[src/rtl/fc_argmax.sv]
// Serial argmax over a snapshot of the FC layer's binary32 output vector.
// One element is compared per clock using a sign/magnitude ordering; NaNs are skipped.
module fc_argmax #(
  parameter int DATA_WIDTH  = 32,
  parameter int NUM_NODES   = 32,
  parameter int INDEX_WIDTH = 5
) (
  input  logic                            clk,
  input  logic                            reset,
  input  logic                            start,
  input  logic [DATA_WIDTH*NUM_NODES-1:0] input_fc,
  output logic                            busy,
  output logic                            done,
  output logic [INDEX_WIDTH-1:0]          max_index,
  output logic [DATA_WIDTH-1:0]           max_value,
  output logic                            nan_only
);

  localparam logic [0:0] IDLE = 1'b0;
  localparam logic [0:0] SCAN = 1'b1;

  localparam logic [DATA_WIDTH-1:0]  QNAN = DATA_WIDTH'(32'h7FC0_0000);
  localparam logic [INDEX_WIDTH-1:0] LAST = INDEX_WIDTH'(NUM_NODES - 1);

  logic [0:0]                      state_q, state_d;
  logic [INDEX_WIDTH-1:0]          cnt_q, cnt_d;
  logic [DATA_WIDTH*NUM_NODES-1:0] snap_q, snap_d;
  logic                            best_valid_q, best_valid_d;
  logic [DATA_WIDTH-1:0]           best_val_q, best_val_d;
  logic [INDEX_WIDTH-1:0]          best_idx_q, best_idx_d;
  logic                            busy_q, busy_d;
  logic                            done_q, done_d;
  logic [INDEX_WIDTH-1:0]          max_index_q, max_index_d;
  logic [DATA_WIDTH-1:0]           max_value_q, max_value_d;
  logic                            nan_only_q, nan_only_d;

  logic [DATA_WIDTH-1:0]  elem;
  logic                   elem_nan;
  logic                   take;
  logic [DATA_WIDTH-1:0]  cand_val;
  logic [INDEX_WIDTH-1:0] cand_idx;
  logic                   cand_valid;

  // Strict a > b on binary32 bit patterns; +0 and -0 are treated as equal.
  function automatic logic gt(input logic [DATA_WIDTH-1:0] a,
                              input logic [DATA_WIDTH-1:0] b);
    logic a_zero;
    logic b_zero;
    a_zero = (a[DATA_WIDTH-2:0] == '0);
    b_zero = (b[DATA_WIDTH-2:0] == '0);
    if (a_zero && b_zero)
      return 1'b0;
    else if (a[DATA_WIDTH-1] != b[DATA_WIDTH-1])
      return ~a[DATA_WIDTH-1];
    else if (!a[DATA_WIDTH-1])
      return a[DATA_WIDTH-2:0] > b[DATA_WIDTH-2:0];
    else
      return a[DATA_WIDTH-2:0] < b[DATA_WIDTH-2:0];
  endfunction

  always_comb begin
    elem = '0;
    for (int unsigned i = 0; i < NUM_NODES; i++) begin
      if (cnt_q == INDEX_WIDTH'(i))
        elem = snap_q[i*DATA_WIDTH +: DATA_WIDTH];
    end
  end

  always_comb begin
    elem_nan   = (&elem[30:23]) && (|elem[22:0]);
    take       = !elem_nan && (!best_valid_q || gt(elem, best_val_q));
    cand_val   = take ? elem  : best_val_q;
    cand_idx   = take ? cnt_q : best_idx_q;
    cand_valid = best_valid_q | take;
  end

  always_comb begin
    state_d      = state_q;
    cnt_d        = cnt_q;
    snap_d       = snap_q;
    best_valid_d = best_valid_q;
    best_val_d   = best_val_q;
    best_idx_d   = best_idx_q;
    busy_d       = busy_q;
    done_d       = 1'b0;
    max_index_d  = max_index_q;
    max_value_d  = max_value_q;
    nan_only_d   = nan_only_q;

    if (state_q == IDLE) begin
      if (start) begin
        state_d      = SCAN;
        snap_d       = input_fc;
        cnt_d        = '0;
        best_valid_d = 1'b0;
        // Seeding best with a quiet NaN at index 0 yields the all-NaN result for free.
        best_val_d   = QNAN;
        best_idx_d   = '0;
        busy_d       = 1'b1;
      end
    end else begin
      best_valid_d = cand_valid;
      best_val_d   = cand_val;
      best_idx_d   = cand_idx;
      cnt_d        = cnt_q + INDEX_WIDTH'(1);
      if (cnt_q == LAST) begin
        max_index_d = cand_idx;
        max_value_d = cand_val;
        nan_only_d  = ~cand_valid;
        done_d      = 1'b1;
        busy_d      = 1'b0;
        cnt_d       = '0;
        state_d     = IDLE;
      end
    end
  end

  always_ff @(posedge clk) begin
    if (reset) begin
      state_q      <= IDLE;
      cnt_q        <= '0;
      snap_q       <= '0;
      best_valid_q <= 1'b0;
      best_val_q   <= '0;
      best_idx_q   <= '0;
      busy_q       <= 1'b0;
      done_q       <= 1'b0;
      max_index_q  <= '0;
      max_value_q  <= '0;
      nan_only_q   <= 1'b0;
    end else begin
      state_q      <= state_d;
      cnt_q        <= cnt_d;
      snap_q       <= snap_d;
      best_valid_q <= best_valid_d;
      best_val_q   <= best_val_d;
      best_idx_q   <= best_idx_d;
      busy_q       <= busy_d;
      done_q       <= done_d;
      max_index_q  <= max_index_d;
      max_value_q  <= max_value_d;
      nan_only_q   <= nan_only_d;
    end
  end

  assign busy      = busy_q;
  assign done      = done_q;
  assign max_index = max_index_q;
  assign max_value = max_value_q;
  assign nan_only  = nan_only_q;

endmodule

[config.mk]
export PLATFORM = asap7
export DESIGN_NAME = fc_argmax
export DESIGN_NICKNAME = d
export VERILOG_FILES = /design/src/rtl/fc_argmax.sv
export SDC_FILE = /design/constraint.sdc
export NUM_CORES = 2
export LEC_CHECK = 0
export BUFFER_PORTS_ARGS = -buffer_cell BUFx2_ASAP7_75t_R
export CORE_AREA = 1 1 45.3 45.5
export CORNER = BC
export DETAILED_ROUTE_END_ITERATION = 8
export DIE_AREA = 0 0 46.3 46.5
export PLACE_DENSITY = 0.61
export RECOVER_POWER = 25
export SLEW_MARGIN = 25
export SYNTH_ARGS = -nofsm -noshare
export SYNTH_HDL_FRONTEND = slang
export SYNTH_SLANG_ARGS = --single-unit
[constraint.sdc]
# times in ps, capacitances in fF
create_clock -name clk -period 1435 [get_ports clk]
set_clock_uncertainty 20 [all_clocks]
set_input_delay 71.75 -clock clk [delete_from_list [all_inputs] [get_ports clk]]
set_output_delay 71.75 -clock clk [all_outputs]
set_load 2 [all_outputs]
## Word-level counts from Yosys, hierarchy flattened

Cells that the tools add are included.

| word-level totals | value |
|---|---|
| bits in registers | 1,108 |
| input port bits | 1,027 |
| output and inout port bits | 40 |
| logic and storage cells | 119 |

| operators by class | value |
|---|---|
| add/subtract/negate cells | 1 |
| $lt $le $gt $ge | 2 |
| eq/ne operators | 33 |
| multiplexer cells | 52 |
| bitwise logic cells | 4 |
| reduce and logical (&&, ||, !) cells | 16 |

Operator list:

| operator | count |
|---|---|
| $mux 32 | 35 |
| $eq 5x5->1 const B | 16 |
| $logic_not 31->1 | 2 |
| $eq 5x4->1 const B | 8 |
| $gt 31x31->1 | 1 |
| $lt 31x31->1 | 1 |
| $mux 5 | 5 |
| $reduce_or 23->1 | 1 |
| $eq 5x3->1 const B | 4 |
| $mux 1 | 12 |
| $eq 5x2->1 const B | 2 |
| $reduce_and 8->1 | 1 |
| $reduce_and 2->1 | 3 |
| $add 5x1->5 const B | 1 |
| $eq 5x1->1 const B | 1 |
| $logic_not 5->1 | 1 |
| $logic_and 1x1->1 | 3 |
| $not 1->1 | 3 |
| $logic_not 1->1 | 2 |
| $ne 2x1->1 const B | 1 |
| $reduce_bool 2->1 | 1 |
| $reduce_or 2->1 | 1 |
| $logic_or 1x1->1 | 1 |
| $ne 1x1->1 | 1 |
| $or 1x1->1 | 1 |

## Logic depth before layout (Yosys ltp)

| logic depth | value |
|---|---|
| depth after elaboration | 41 |
| mapped depth | 25 |

## Least setup slack after synthesis

No wires, ideal clock.

| timing path | value |
|---|---|
| kind | register -> register |
| from | register cnt_q[2] |
| to | register best_val_q[12] |
| library setup time | 12.2 ps |
| arrival time | 525.7 ps |
| setup slack | 877.2 ps |
| stages on the path, launching flop included | 24 |
| path buffers | 4 |
| path through | DFFHQNx1 -> BUFx4f -> AND2x2 -> AND3x1 -> BUFx2 -> AO21x1 -> AO221x1 -> OA21x2 -> AND4x1 -> OA21x2 -> AO221x1 -> AND5x1 -> XNOR2x2 -> AO21x1 -> OR4x1 -> NOR3x1 -> AND4x1 -> NAND3x1 -> AO21x1 -> AO32x1 -> BUFx6f -> NAND2x2 -> BUFx12f -> OAI22x1 |

| between the ends | value |
|---|---|
| longest elaborated chain between the ends | 41 |

RTL lines:

| item | RTL line | RTL |
|---|---|---|
| start: declaration | 26 | `logic [INDEX_WIDTH-1:0] cnt_q, cnt_d;` |
| start signal: assignment | 133 | `cnt_q <= cnt_d;` |
| $logic_not 5->1 | 64 | `if (cnt_q == INDEX_WIDTH'(i))` |
| $mux 32 (31 in series) | 64 |  |
| $mux 32 (*) | 64 |  |
| $gt 31x31->1 / $lt 31x31->1 (equally long branches) | 56, 58 |  |
| $mux 1 | 55 | `else if (!a[DATA_WIDTH-1])` |
| $mux 1 | 53 | `else if (a[DATA_WIDTH-1] != b[DATA_WIDTH-1])` |
| $mux 1 | 51 | `if (a_zero && b_zero)` |
| $logic_or 1x1->1 | 71 | `take = !elem_nan && (!best_valid_q \|\| gt(elem, best_val_q));` |
| $logic_and 1x1->1 | 71 |  |
| $mux 32 (*) | 72 | `cand_val = take ? elem : best_val_q;` |
| $mux 32 (*) | 90 | `if (state_q == IDLE) begin` |
| end signal: assignment | 136 | `best_val_q <= best_val_d;` |
| end: declaration | 29 | `logic [DATA_WIDTH-1:0] best_val_q, best_val_d;` |

Mark *: on every way between the ends. The rest lies on a longest branch, timed or not.
A chain may end at the register's enable or synchronous reset.

## Worst setup path in the final report

| timing path | value |
|---|---|
| from | register cnt_q[0] |
| to | register best_idx_q[4] |

| between the ends | value |
|---|---|
| longest elaborated chain between the ends | 41 |

RTL lines:

| item | RTL line | RTL |
|---|---|---|
| $logic_not 5->1 | 64 |  |
| $mux 32 (31 in series) | 64 |  |
| $mux 32 (*) | 64 |  |
| $gt 31x31->1 / $lt 31x31->1 (equally long branches) | 56, 58 |  |
| $mux 1 | 55 |  |
| $mux 1 | 53 |  |
| $mux 1 | 51 |  |
| $logic_or 1x1->1 | 71 |  |
| $logic_and 1x1->1 (*) | 71 |  |
| $mux 5 (*) | 73 | `cand_idx = take ? cnt_q : best_idx_q;` |
| $mux 5 (*) | 90 |  |
| end signal: assignment | 137 | `best_idx_q <= best_idx_d;` |
| end: declaration | 30 | `logic [INDEX_WIDTH-1:0] best_idx_q, best_idx_d;` |

Marked as above.

==> flow_summary.toml <==
[timing]
rsz0062_at_grt = "false"
postLayoutSetupSlackWorst_ps = 559
timing.final.crit_period_ps = 876
hold_vio_cnt_final = 0
fraction_of_the_cycle_the_final_worst_path_needs_pct = 61.0
final.setup.tns_ps = 0
worst-slew-pin-transition_ps = 408
max_freq_ghz = 1.14
report.final.slew_viol_count = 250
timing.final.setup_violations = 0
max_slew_margin_pct = -27.6
holdWs_ps = 2.93

[place]
place_area_um2 = 796
place_ws_ps = 600
globalplace.congestion = 0.642
place.detailed.hpwl_um = 22500
port_buffers = 1066
placedCellCount = 6212

[clock_network]
tritoncts = "done"
clock_buffers_created_by_tritoncts = 58
insertion_delay_ps = 82
cts_repair_resize_count = 0
cts-root-to-sink-buffers = 3
clock_sink_count = 1108
clk_root_buffer_cell = "BUFx16f_ASAP7_75t_R"
ctsHtreeMaxLevel = 2
cts.clk_slew.worst_paths_ps = 16

[synth]
ys_seq_area_share_pct = 43.6
area_of_the_mapped_netlist_um2 = 740
syn-mean-instance-area_um2 = 0.142
ys_ff_latch = 1108
syn_inst = 5217
post_synth_num_cell_types = 51
synth_fp_nets = 6244
ys.warnings.count = 1

[floorplan]
fp.dieArea_um2 = 2150
floorplan.initialDensity_pct = 37.8
placement_rows = 164
die_h_um = 46.5
i_o_pin_count = 1067
core_region_area_um2 = 1960
chipWidth_um = 46.3

[drt]
residual_drc = 0
highest-signal-layer = "M7"
drt-pass1-iter-count = 5
routed_length_on_m4_um = 3730
final_antenna_net_count = 0
route.vias.total = 68900
viasPerCell = 8.57
drt-initial-drc-count = 2518
wl_m2_um = 10000
detail_route.wl_per_cell_um = 3.79
wl_m3_um = 15100
wl_um = 30500

[layout]
ff_latch_area_um2 = 323
fin_util_pct = 48.9
n_fill_cell = 9296
area_delta_synth_final_pct = 29.3
most_common_cell_after_layout_fill_and_taps_aside = "BUFx2_ASAP7_75t_R"
final_layout_size_suffix_gt1_share_pct = 60.0
finalInstanceArea_um2 = 958
diodes = 0
final_cell_mix = "2792 x BUFx2_ASAP7_75t_R, 1152 x OA211x2_ASAP7_75t_R, 1107 x DFFHQNx1_ASAP7_75t_R, 1075 x NAND2x1_ASAP7_75t_R, 173 x AO21x1_ASAP7_75t_R"
multi_input_gate_area_in_the_final_layout_um2 = 373
layout.nets = 8613
stdcell_count = 8043

[grt]
gr-usage-all-layers_pct = 15.8
grt_start_max_net_pins = 184
grt_first_pass_wirelength_um = 40300
grt.overflow.total = 0
grt_pass1_vias = 57500

[status]
violated_checks = "capacitance limit, slew limit"
status = "complete, but fails checks"

[pwr]
p_leak_nw = 614
totalPowerFinal_mw = 3.04
power.ir.vdd_worst_uv = 1400
power_density_nw_per_um2 = 3170

[critical_path]
type_of_the_worst_setup_path = "reg -> reg"
launching_element_type_of_the_critical_path = "flip-flop"
critical_path_arrival_ps = 914
critPathRequiredTime_ps = 1473
crit_path_end_kind = "flip-flop"
cp_max_fo = 43

[min_path]
timing.hold.worst.class = "in -> reg"

[flow_run]
timing.max_cap.violations = 1
[layer usage]
metal	GRT usage, %	vias to the layer above
M1	-	24000
M2	33.4	37800
M3	32.7	6031
M4	5.45	1029
M5	5.07	22
M6	0.523	4
M7	0.316	-
[cell usage after synthesis, drive strengths merged]
cell type	count	area (µm²)
AO221	97	14.1
AOI211	7	1.22
MAJ	7	0.919
OR4	25	2.57
OA222	47	8.22
OA221	10	2.33
NAND2	1078	94.4
XNOR2	16	2.60
AO31	1	0.233
OA22	169	24.6
XOR2	1	0.160
AO222	19	3.32
AO211	1	0.233
OA21	96	9.80
AO32	52	6.07
NOR3	4	0.642
DFFHQN	1108	323
OA33	1	0.146
AOI221	1	0.204
OR2	52	4.55
AO21	173	15.1
AND2	60	5.25
BUF	521	39.4
NAND3	3	0.612
AOI22	4	0.583
OA31	2	0.437
OAI21	16	1.87
INV	108	4.80
AND3	83	7.26
NOR2	70	6.18
AND4	64	6.53
AOI21	19	2.22
OA211	1152	134
OR5	5	0.583
OR3	86	7.54
AND5	10	1.17
OAI22	36	5.25
AO22	13	1.72
[state kept, by name, summed over array words and instances, names as in the netlist]
name / count
best_idx_q: 5
best_val_q: 32
best_valid_q: 1
busy: 1
cnt_q: 5
done: 1
max_index: 5
max_value: 32
nan_only: 1
snap_q: 1024
state_q: 1
[area by class of cell]
class,count,area share [%]
Clock buffer,88,3.26
Timing Repair Buffer,2830,21.9
Tap cell,411,1.25
Clock inverter,18,0.335
Inverter,108,0.501
Sequential cell,1108,33.7
Multi-Input combinational cell,3480,39.0
[what timing repair did]
item / CTS / global route
endpoints found under the setup margin: 0 / 0
hold endpoints to repair: 1025 / 441
hold buffers: 1265 / 448
setup buffers: 0 / 0
[worst max-delay path, cell delays in order, from the launching register on]
cell                  delay [ps]
DFFHQNx1_ASAP7_75t_R         125
INVx1_ASAP7_75t_R             78
AND2x2_ASAP7_75t_R            39
NAND2x1_ASAP7_75t_R           62
OA22x2_ASAP7_75t_R            34
OA211x2_ASAP7_75t_R           21
AND4x1_ASAP7_75t_R            22
OA21x2_ASAP7_75t_R            21
AO221x1_ASAP7_75t_R           22
AND5x1_ASAP7_75t_R            42
XNOR2x2_ASAP7_75t_R           30
AO21x1_ASAP7_75t_R            16
OR4x1_ASAP7_75t_R             33
NOR3x1_ASAP7_75t_R            17
AND4x1_ASAP7_75t_R            27
NAND3x1_ASAP7_75t_R           11
AOI21x1_ASAP7_75t_R           10
OA31x2_ASAP7_75t_R            68
AOI21x1_ASAP7_75t_R           63
BUFx10_ASAP7_75t_R            38
OAI22x1_ASAP7_75t_R           14
[where the power goes]
| group | switching, mW | leakage, nW | internal [mW] |
|---|---|---|---|
| logic | 0.241 | 402 | 0.332 |
| clock network | 0.455 | 33.6 | 0.661 |
| registers | 0.0816 | 179 | 1.27 |
| total | 0.778 | 614 | 2.26 |
[final timing paths]
kind,slack (ps),from,to,cells after the start
worst max-delay path,559,cnt_q[0]$_SDFFE_PP0P_,best_idx_q[4]$_SDFFE_PP0P_,20
worst min-delay path,3,input_fc[658],snap_q[658]$_SDFFE_PP0P_,2
worst max register to register,559,cnt_q[0]$_SDFFE_PP0P_,best_idx_q[4]$_SDFFE_PP0P_,20
worst min register to register,17,best_val_q[31]$_SDFFE_PP0P_,best_val_q[31]$_SDFFE_PP0P_,1
[logic make-up after synthesis]
family | Yosys count | share of synthesized area [%]
buffers and inverters | 629 | 5.97
adders and majority gates | 7 | 0.124
DFF | 1108 | 43.6
xor gates and xnor gates | 17 | 0.372
AOI/OAI and AO/OA | 1916 | 31.4
and+or+nand+nor | 1540 | 18.5
Power figures use the tool's default switching activity.
